<file path="config.mk">
export PLATFORM = asap7
export DESIGN_NAME = output_mem_flat
export DESIGN_NICKNAME = d
export VERILOG_FILES = /design/src/rtl/omem_pkg.sv /design/src/rtl/omem_if.sv /design/src/rtl/omem_word_pack.sv /design/src/rtl/output_mem.sv /design/src/flat_wrapper.sv
export SDC_FILE = /design/constraint.sdc
export NUM_CORES = 2
export LEC_CHECK = 0
export BUFFER_PORTS_ARGS = -buffer_cell BUFx2_ASAP7_75t_R
export CORE_ASPECT_RATIO = 1.5
export CORE_MARGIN = 1.2
export CORE_UTILIZATION = 46
export CORNER = TC
export DETAILED_ROUTE_END_ITERATION = 8
export MAX_ROUTING_LAYER = M5
export PLACE_DENSITY = 0.75
export SLEW_MARGIN = 20
export SYNTH_ARGS = -nofsm -noshare
export SYNTH_HDL_FRONTEND = slang
export SYNTH_SLANG_ARGS = --single-unit
export TNS_END_PERCENT = 100
</file>
<file path="constraint.sdc">
# times in ps, capacitances in fF
create_clock -name I_OMEM_HCLK -period 900 [get_ports I_OMEM_HCLK]
set_input_delay 90 -clock I_OMEM_HCLK [delete_from_list [all_inputs] [get_ports I_OMEM_HCLK]]
set_output_delay 90 -clock I_OMEM_HCLK [all_outputs]
set_load 1 [all_outputs]
</file>
<file path="src/rtl/omem_pkg.sv">
// Shared constants and state encoding for the rotate core's output pixel buffer.
package omem_pkg;

    localparam int DEPTH_DEF       = 192;
    localparam int AW_DEF          = 8;
    localparam int WW_DEF          = 6;
    localparam int BYTES_PER_PIXEL = 3;
    localparam int BYTES_PER_WORD  = 4;

    typedef enum logic {
        FILL  = 1'b0,
        DRAIN = 1'b1
    } state_t;

endpackage

</file>
<file path="src/rtl/omem_if.sv">
// Pixel-in / word-out bundle of the output buffer.
// Handshakes: a pixel moves on an edge where PIXEL_VALID and PIXEL_READY are both 1;
// a word moves on an edge where WVALID and WACCEPT are both 1, and WDATA is held until then.
interface omem_if
    import omem_pkg::*;
#(
    parameter int WW = WW_DEF
) ();

    logic          I_OMEM_PIXEL_VALID;
    logic [7:0]    I_OMEM_PIXEL_B;
    logic [7:0]    I_OMEM_PIXEL_G;
    logic [7:0]    I_OMEM_PIXEL_R;
    logic          O_OMEM_PIXEL_READY;
    logic          I_OMEM_FLUSH;
    logic          O_OMEM_WVALID;
    logic [31:0]   O_OMEM_WDATA;
    logic          I_OMEM_WACCEPT;
    logic [WW-1:0] O_OMEM_WORD_COUNT;
    logic          O_OMEM_DONE;
    state_t        dbg_state;

    modport slave (
        input  I_OMEM_PIXEL_VALID, I_OMEM_PIXEL_B, I_OMEM_PIXEL_G, I_OMEM_PIXEL_R,
        input  I_OMEM_FLUSH, I_OMEM_WACCEPT,
        output O_OMEM_PIXEL_READY, O_OMEM_WVALID, O_OMEM_WDATA,
        output O_OMEM_WORD_COUNT, O_OMEM_DONE, dbg_state
    );

    modport master (
        output I_OMEM_PIXEL_VALID, I_OMEM_PIXEL_B, I_OMEM_PIXEL_G, I_OMEM_PIXEL_R,
        output I_OMEM_FLUSH, I_OMEM_WACCEPT,
        input  O_OMEM_PIXEL_READY, O_OMEM_WVALID, O_OMEM_WDATA,
        input  O_OMEM_WORD_COUNT, O_OMEM_DONE, dbg_state
    );

endinterface

</file>
<file path="src/rtl/omem_word_pack.sv">
// Selects the four little-endian byte lanes of word rptr; bytes at or past wptr read as black.
module omem_word_pack
    import omem_pkg::*;
#(
    parameter int DEPTH = DEPTH_DEF,
    parameter int AW    = AW_DEF,
    parameter int WW    = WW_DEF
) (
    input  logic [8*DEPTH-1:0] mem_flat,
    input  logic [WW-1:0]      rptr,
    input  logic [AW-1:0]      wptr,
    output logic [31:0]        word
);

    logic [AW-1:0] addr;

    always_comb begin
        word = '0;
        addr = '0;
        for (int k = 0; k < BYTES_PER_WORD; k++) begin
            addr = AW'({rptr, 2'b00}) + AW'(k);
            if (addr < wptr) begin
                word[8*k +: 8] = mem_flat[8*int'(addr) +: 8];
            end
        end
    end

endmodule

</file>
<file path="src/rtl/output_mem.sv">
// Single output buffer: FILL collects B/G/R bytes, DRAIN hands them out as padded 32-bit words.
module output_mem
    import omem_pkg::*;
#(
    parameter int DEPTH = DEPTH_DEF,
    parameter int AW    = AW_DEF,
    parameter int WW    = WW_DEF
) (
    input  logic   I_OMEM_HCLK,
    input  logic   I_OMEM_HRESET_N,
    omem_if.slave  bus
);

    state_t        state_q, state_d;
    logic [AW-1:0] wptr_q, wptr_d;
    logic [WW-1:0] rptr_q, rptr_d;
    logic [WW-1:0] word_count_q, word_count_d;
    logic          ready_q, ready_d;
    logic          done_q, done_d;
    logic [AW:0]   cnt_sum;

    logic [7:0]         mem_q [DEPTH];
    logic [8*DEPTH-1:0] mem_flat;
    logic [31:0]        pack_word;
    logic               pix_fire;

    // ready_q is only ever 1 in FILL, so it alone gates pixel writes
    assign pix_fire = ready_q & bus.I_OMEM_PIXEL_VALID;

    always_comb begin
        state_d      = state_q;
        wptr_d       = wptr_q;
        rptr_d       = rptr_q;
        word_count_d = word_count_q;
        done_d       = 1'b0;
        cnt_sum      = '0;
        case (state_q)
            FILL: begin
                if (pix_fire) begin
                    wptr_d = wptr_q + AW'(BYTES_PER_PIXEL);
                end
                if (wptr_d == AW'(DEPTH) || (bus.I_OMEM_FLUSH && wptr_d != '0)) begin
                    state_d      = DRAIN;
                    rptr_d       = '0;
                    cnt_sum      = {1'b0, wptr_d} + (AW+1)'(BYTES_PER_WORD - 1);
                    word_count_d = WW'(cnt_sum >> 2);
                end
            end
            DRAIN: begin
                if (bus.I_OMEM_WACCEPT) begin
                    if (rptr_q == word_count_q - WW'(1)) begin
                        state_d = FILL;
                        wptr_d  = '0;
                        rptr_d  = '0;
                        done_d  = 1'b1;
                    end else begin
                        rptr_d = rptr_q + WW'(1);
                    end
                end
            end
            default: state_d = FILL;
        endcase
        ready_d = (state_d == FILL);
    end

    always_ff @(posedge I_OMEM_HCLK) begin
        if (!I_OMEM_HRESET_N) begin
            state_q      <= FILL;
            wptr_q       <= '0;
            rptr_q       <= '0;
            word_count_q <= '0;
            ready_q      <= 1'b0;
            done_q       <= 1'b0;
        end else begin
            state_q      <= state_d;
            wptr_q       <= wptr_d;
            rptr_q       <= rptr_d;
            word_count_q <= word_count_d;
            ready_q      <= ready_d;
            done_q       <= done_d;
        end
    end

    // Storage is deliberately left out of reset; stale bytes are masked by wptr.
    always_ff @(posedge I_OMEM_HCLK) begin
        if (pix_fire) begin
            mem_q[wptr_q]           <= bus.I_OMEM_PIXEL_B;
            mem_q[wptr_q + AW'(1)]  <= bus.I_OMEM_PIXEL_G;
            mem_q[wptr_q + AW'(2)]  <= bus.I_OMEM_PIXEL_R;
        end
    end

    always_comb begin
        mem_flat = '0;
        for (int i = 0; i < DEPTH; i++) begin
            mem_flat[8*i +: 8] = mem_q[i];
        end
    end

    omem_word_pack #(
        .DEPTH (DEPTH),
        .AW    (AW),
        .WW    (WW)
    ) u_word_pack (
        .mem_flat (mem_flat),
        .rptr     (rptr_q),
        .wptr     (wptr_q),
        .word     (pack_word)
    );

    assign bus.O_OMEM_PIXEL_READY = ready_q;
    assign bus.O_OMEM_WVALID      = (state_q == DRAIN);
    assign bus.O_OMEM_WDATA       = (state_q == DRAIN) ? pack_word : 32'h0;
    assign bus.O_OMEM_WORD_COUNT  = word_count_q;
    assign bus.O_OMEM_DONE        = done_q;
    assign bus.dbg_state          = state_q;

endmodule

</file>
<file path="src/flat_wrapper.sv">
// flat-port wrapper written by rule: the top's interface ports become plain ports
module output_mem_flat import omem_pkg::*;
#(
    parameter int DEPTH = DEPTH_DEF,
    parameter int AW    = AW_DEF,
    parameter int WW    = WW_DEF
)
  (I_OMEM_HCLK, I_OMEM_HRESET_N, bus_I_OMEM_PIXEL_VALID, bus_I_OMEM_PIXEL_B, bus_I_OMEM_PIXEL_G, bus_I_OMEM_PIXEL_R, bus_I_OMEM_FLUSH, bus_I_OMEM_WACCEPT, bus_O_OMEM_PIXEL_READY, bus_O_OMEM_WVALID, bus_O_OMEM_WDATA, bus_O_OMEM_WORD_COUNT, bus_O_OMEM_DONE, bus_dbg_state);
  omem_if #(.WW(WW)) bus_i ();
  input  logic I_OMEM_HCLK;
  input  logic I_OMEM_HRESET_N;
  input wire logic [$bits(bus_i.I_OMEM_PIXEL_VALID)-1:0] bus_I_OMEM_PIXEL_VALID;
  input wire logic [$bits(bus_i.I_OMEM_PIXEL_B)-1:0] bus_I_OMEM_PIXEL_B;
  input wire logic [$bits(bus_i.I_OMEM_PIXEL_G)-1:0] bus_I_OMEM_PIXEL_G;
  input wire logic [$bits(bus_i.I_OMEM_PIXEL_R)-1:0] bus_I_OMEM_PIXEL_R;
  input wire logic [$bits(bus_i.I_OMEM_FLUSH)-1:0] bus_I_OMEM_FLUSH;
  input wire logic [$bits(bus_i.I_OMEM_WACCEPT)-1:0] bus_I_OMEM_WACCEPT;
  output wire logic [$bits(bus_i.O_OMEM_PIXEL_READY)-1:0] bus_O_OMEM_PIXEL_READY;
  output wire logic [$bits(bus_i.O_OMEM_WVALID)-1:0] bus_O_OMEM_WVALID;
  output wire logic [$bits(bus_i.O_OMEM_WDATA)-1:0] bus_O_OMEM_WDATA;
  output wire logic [$bits(bus_i.O_OMEM_WORD_COUNT)-1:0] bus_O_OMEM_WORD_COUNT;
  output wire logic [$bits(bus_i.O_OMEM_DONE)-1:0] bus_O_OMEM_DONE;
  output wire logic [$bits(bus_i.dbg_state)-1:0] bus_dbg_state;
  assign bus_i.I_OMEM_PIXEL_VALID = bus_I_OMEM_PIXEL_VALID;
  assign bus_i.I_OMEM_PIXEL_B = bus_I_OMEM_PIXEL_B;
  assign bus_i.I_OMEM_PIXEL_G = bus_I_OMEM_PIXEL_G;
  assign bus_i.I_OMEM_PIXEL_R = bus_I_OMEM_PIXEL_R;
  assign bus_i.I_OMEM_FLUSH = bus_I_OMEM_FLUSH;
  assign bus_i.I_OMEM_WACCEPT = bus_I_OMEM_WACCEPT;
  assign bus_O_OMEM_PIXEL_READY = bus_i.O_OMEM_PIXEL_READY;
  assign bus_O_OMEM_WVALID = bus_i.O_OMEM_WVALID;
  assign bus_O_OMEM_WDATA = bus_i.O_OMEM_WDATA;
  assign bus_O_OMEM_WORD_COUNT = bus_i.O_OMEM_WORD_COUNT;
  assign bus_O_OMEM_DONE = bus_i.O_OMEM_DONE;
  assign bus_dbg_state = bus_i.dbg_state;
  output_mem #(.DEPTH(DEPTH), .AW(AW), .WW(WW)) u_core (.I_OMEM_HCLK(I_OMEM_HCLK), .I_OMEM_HRESET_N(I_OMEM_HRESET_N), .bus(bus_i));
endmodule
</file>
Word level (Yosys, flattened, before mapping)
Memories as Yosys holds them, arrays and structs flattened.
Index checks and enable logic that the tools add are counted.
{"block": "totals", "register_bits": 23, "latchBits": 0, "ram_bits": 1536, "rom_bits": 0, "input_bits": 29, "output_inout_bits": 42, "wordCells": 60, "n_memories": 1}
{"memory": "u_core.mem_q", "words": 192, "word_bits": 8, "rd": 192, "rd_clocked_by_memory_dff": 0, "write_ports": 3, "line": "output_mem.sv:22", "rtl": "logic [7:0] mem_q [DEPTH];"}
{"block": "classes", "n_addsub": 9, "mul": 0, "div": 0, "n_lt_le_gt_ge": 4, "eq_ne": 5, "shifts": 4, "muxes": 21, "bitwise": 3, "reduce_logical": 7}
{"op": "1536-bit by 12-bit indexed part select with 8-bit output", "n": 4}
{"op": "8-bit 2-to-1 mux", "n": 8}
{"op": "8-bit by 2-bit adder with 8-bit output (second input constant)", "n": 5}
{"op": "8-bit less-than comparator", "n": 4}
{"op": "32-bit 2-to-1 mux", "n": 1}
{"op": "6-bit 2-to-1 mux", "n": 3}
{"op": "8-bit by 1-bit adder with 8-bit output (second input constant)", "n": 2}
{"op": "8-bit case mux with 2 select lines", "n": 1}
{"op": "6-bit case mux with 2 select lines", "n": 1}
{"op": "8-bit equality test (second input constant)", "n": 1}
{"op": "8-bit nonzero test", "n": 1}
{"op": "6-bit by 1-bit adder with 6-bit output (second input constant)", "n": 1}
{"op": "6-bit equality test", "n": 1}
{"op": "1-bit 2-to-1 mux", "n": 6}
{"op": "2-bit AND reduction", "n": 3}
{"op": "6-bit by 1-bit subtractor with 6-bit output (second input constant)", "n": 1}
{"op": "2-bit != test (second input constant)", "n": 2}
{"op": "3-bit AND reduction", "n": 1}
{"op": "2-bit by 1-bit != test with 1-bit output (second input constant)", "n": 1}
{"op": "1-bit inverter", "n": 2}
{"op": "1-bit case mux with 2 select lines", "n": 1}
{"op": "1-bit AND", "n": 1}
{"op": "1-bit logical AND", "n": 1}
{"op": "1-bit logical OR", "n": 1}

Depth between registers and ports, before layout
{"block": "logic_depth", "ltp_word": 9, "depth_mapped": 13}

Hierarchy
Synthesis repeated with hierarchy kept, for this count alone.
{"block": "unflattened", "hier_cells": 14579, "hier_area_um2": 1647.627}
{"module": "output_mem", "instances": 1, "cells_each": 11721, "area_per_inst_um2": 1381.018, "seq_area_each_um2": 454.604}
{"module": "omem_word_pack", "instances": 1, "cells_each": 2858, "area_per_inst_um2": 266.610, "seq_area_each_um2": 0.000}

Worst setup path before layout
No wires, ideal clock.
{"block": "synth_path", "path_type": "register -> output", "startpoint": "register u_core.wptr_q[4]", "endpoint": "output port bus_O_OMEM_WDATA[0]", "arrival_time_ps": 334.4, "slack_ps": 475.6, "path_stages_with_launch": 10, "path_buffers": 2, "path_cell_list": "DFFHQNx1 -> BUFx3 -> BUFx2 -> XNOR2x2 -> OA21x2 -> OA211x2 -> OAI21x1 -> AND4x1 -> OA21x2 -> OR3x1"}
{"block": "synth_between", "elab_chain_cells": 3}
{"item": "from (decl)", "line": "output_mem.sv:15", "rtl": "logic [AW-1:0] wptr_q, wptr_d;"}
{"item": "from (signal assigned)", "line": "output_mem.sv:76", "rtl": "wptr_q <= wptr_d;"}
{"item": "8-bit less-than comparator", "line": "omem_word_pack.sv:22", "rtl": "if (addr < wptr) begin"}
{"item": "8-bit 2-to-1 mux", "line": "omem_word_pack.sv:22"}
{"item": "32-bit 2-to-1 mux", "line": "output_mem.sv:113", "rtl": "assign bus.O_OMEM_WDATA = (state_q == DRAIN) ? pack_word : 32'h0;"}
{"item": "to (decl)", "line": "flat_wrapper.sv:20", "rtl": "output wire logic [$bits(bus_i.O_OMEM_WDATA)-1:0] bus_O_OMEM_WDATA;"}
Every way passes these cells.

Final worst setup path
{"block": "layout_path", "startpoint": "register u_core.rptr_q[2]", "endpoint": "output port bus_O_OMEM_WDATA[2]"}
{"block": "layout_between", "elab_chain_cells": 3}
{"item": "from (decl)", "line": "output_mem.sv:16", "rtl": "logic [WW-1:0] rptr_q, rptr_d;"}
{"item": "from (signal assigned)", "line": "output_mem.sv:77", "rtl": "rptr_q <= rptr_d;"}
{"item": "1536-bit by 12-bit indexed part select with 8-bit output / 8-bit less-than comparator (equally long branches)", "line": "omem_word_pack.sv:23, omem_word_pack.sv:22"}
{"item": "8-bit 2-to-1 mux *", "line": "omem_word_pack.sv:22"}
{"item": "32-bit 2-to-1 mux *", "line": "output_mem.sv:113"}
Mark *: on every way between the ends. The rest lies on a longest branch, timed or not.

==> reports/metrics.yaml <==
worst_pin_slew_ps: 390
syn_area_per_cell_um2: 0.118
period_minus_slack_ps: 811
routed_wl_um: 60800
cts_setup_buffers: 0
holdPathEnd: "u_core.rptr_q[0]"
worstPathArrival_ps: 721
cts_root_buf: "BUFx16f"
netlist_area_mm2: 0.00157
dr_wl_m4_um: 11600
clkTransAtPathRegs_ps: 18
wl_per_cell_um: 4.73
gp_congestion: 0.789
synthArstFlopShare_pct: 0
wl_m2_um: 14000
num-nets-final: 12200
cts_buffers: 80
status: "finished, violations left"
diodes: 0
die_y_um: 73.9
yosysMostFrequentCell: "AO21x1"
relSlewSlack_pct: -21.8
die_x_um: 50.1
dp_hpwl_um: 38200
worstReg2RegEnd: "u_core.mem_q[139][3]"
crit_required_ps: 810
grt_util_all_layers_pct: 24.1
cap_violations: 0
cts_tree: "built"
hold_buffers: 0
utilization_pct: 45.8
start_util_pct: 46.2
tns_ps: 0
synth.ff_latch_count: 1559
ctsResizeCount: 0
cp_cell_sequence: "INVx4, BUFx6f, OA211x2, OR3x1, AND3x1, OA21x2, OR3x1, BUFx2"
crit-reg2reg-launch: "u_core.wptr_q[3]"
timing.critical_path.mode_cell: "OR3x1"
grt_pass1_vias: 115000
p_leak_nw: 1580
timing.final.crit_share_pct: 90.2
stdcell_area_mm2: 0.00155
cp_max_fo: 86
routed.top_layer: "M5"
ys_warn_count: 1
grt_first_pass_wirelength_um: 81600
peakVddDrop_v: 0.00230
failed_checks: "slew limit"
cts_max_level: 3
skew_ps: 15.9
dpl-instance-area_mm2: 0.00150
synth_top_cells_by_count: "AO21x1, DFFHQNx1, BUFx2"
whs_ps: 32.0
synth_top_area_cell: "DFFHQNx1"
critPathKind: "register to output pin"
setup_viol: 0
first_pass_iters: 8
reg2reg_depth: 8
drcViolationCount: 0
slew_violations: 35
min_path_cells: 3
start_kind: "register"
end_kind: "output pin"
clkSinkCount: 1559
area.growth.synth_to_final_pct: -0.931
clock.fmax_mhz: 1230
numPortBuffers: 70
synth_top_area_share_pct: 29.0
slowest_delay_ps: 107
clock_latency_ps: 115
rsz0062_at_grt: "false"
rows: 264
ys_types: 50
gr-total-overflow: 0
dieArea_mm2: 0.00370
seq_area_frac_synth_pct: 29.0
wl_m3_um: 29300
placedCellCount: 12700
drive_gt1_share_pct: 25.3
avgViaCountPerCell: 11.1
power_density_mw_per_mm2: 3300
stdcell_count: 12800
ios: 71
synthesis.nets: 13400
grt_max_degree: 172
hp-start: "bus_I_OMEM_WACCEPT"
hold_viol: 0
rrSetupSlack_ps: 196
hold_class: "input pin to register"
cpMaxStageDelayCell: "OA211x2"
via_count: 143000
synth_area_leaders: "DFFHQNx1, OA211x2, AO21x1"
core_area_mm2: 0.00339
ys_dominant_reg_cell: "DFFHQNx1"
clockBufferDepth: 3
synth_cells: 13300
ant_nets: 0
drt-initial-drc-count: 6771
## cell usage in the layout (no fill, tap or decap), drive strengths merged, types with 7 or more instances in the layout
| cell type | synthesis | final |
|---|---|---|
| AOI22 | 16 | 16 |
| AO222 | 101 | 101 |
| AND5 | 10 | 10 |
| INV | 1043 | 1056 |
| NAND2 | 1214 | 1214 |
| OAI21 | 147 | 147 |
| OR3 | 403 | 403 |
| AND4 | 48 | 48 |
| AND2 | 419 | 419 |
| OR5 | 8 | 8 |
| OA222 | 61 | 61 |
| AO221 | 802 | 802 |
| DFFHQN | 1559 | 1559 |
| AO32 | 415 | 415 |
| AOI211 | 25 | 25 |
| AND3 | 1033 | 1033 |
| XNOR2 | 22 | 22 |
| OAI22 | 96 | 96 |
| OA211 | 1439 | 1439 |
| AOI221 | 30 | 30 |
| BUF | 1658 | 483 |
| OR4 | 25 | 25 |
| NOR2 | 373 | 373 |
| AO22 | 26 | 26 |
| OR2 | 60 | 60 |
| AO21 | 1713 | 1713 |
| OA21 | 423 | 423 |
| AOI21 | 151 | 151 |
| NOR3 | 7 | 7 |
## kinds of logic after synthesis
group	Yosys count	synth area share [%]
compound gates	5450	39.5
xor+xnor	25	0.257
fa+ha+maj	4	0.0335
buf+inv	2701	10.8
flops	1559	29.0
simple gates	3605	20.4
## critical path: cells and delay by family, from the launching register on
family	cells	cell delay, ps
flops	1	99
buf+inv	3	145
simple gates	3	112
compound gates	2	148
## through the flow
step | setup slack (ps) | power (mW)
2_1_floorplan | 476 | 3.03
3_3_place_gp | 260 | 3.21
3_5_place_dp | 257 | 3.21
4_1_cts | 130 | 5.05
5_1_grt | 104 | 5.15
6_report | 88.6 | 5.12
## metal layers
layer,track usage [%],vias to the layer above
M1,-,46600
M2,35.3,74700
M3,39.0,18000
M4,6.35,3274
M5,9.78,0
M6,-,0
M7,-,-
## flip-flops by register name, indices dropped and copies added (netlist names)
signal                         count
u_core.mem_q                    1536
u_core.wptr_q                      8
u_core.bus.O_OMEM_WORD_COUNT       6
u_core.rptr_q                      6
u_core.bus.O_OMEM_DONE             1
u_core.bus.O_OMEM_PIXEL_READY      1
u_core.bus.O_OMEM_WVALID           1
## power by group
group | switching (mW) | leakage (nW) | total (mW) | internal (mW)
combinational | 0.601 | 1160 | 1.00 | 0.398
clock | 0.800 | 75.3 | 1.94 | 1.14
sequential | 0.0468 | 338 | 2.18 | 2.14
total | 1.45 | 1580 | 5.12 | 3.67
## final cells by class
class / instances / area, µm²
clock buffers: 128 / 45.4
clock inverters: 18 / 2.93
fillers: 16700 / 1840
inverters: 1043 / 45.9
multi-input cells: 9084 / 945
flip-flops and latches: 1559 / 455
well taps: 661 / 19.3
repair buffers: 355 / 41.1
## worst max path at each step
stage                                        from                    to  slack [ps]  cells past startpoint
floorplan                        u_core.wptr_q[4]   bus_O_OMEM_WDATA[0]         476                      9
global placement    u_core.bus.O_OMEM_PIXEL_READY  u_core.mem_q[139][3]         260                      7
detailed placement  u_core.bus.O_OMEM_PIXEL_READY  u_core.mem_q[139][6]         257                      7
CTS                              u_core.rptr_q[2]   bus_O_OMEM_WDATA[5]         130                      8
global route                     u_core.rptr_q[2]  bus_O_OMEM_WDATA[10]         104                      9
finish                           u_core.rptr_q[2]   bus_O_OMEM_WDATA[2]          89                      8
Power figures use the tool's default switching activity.
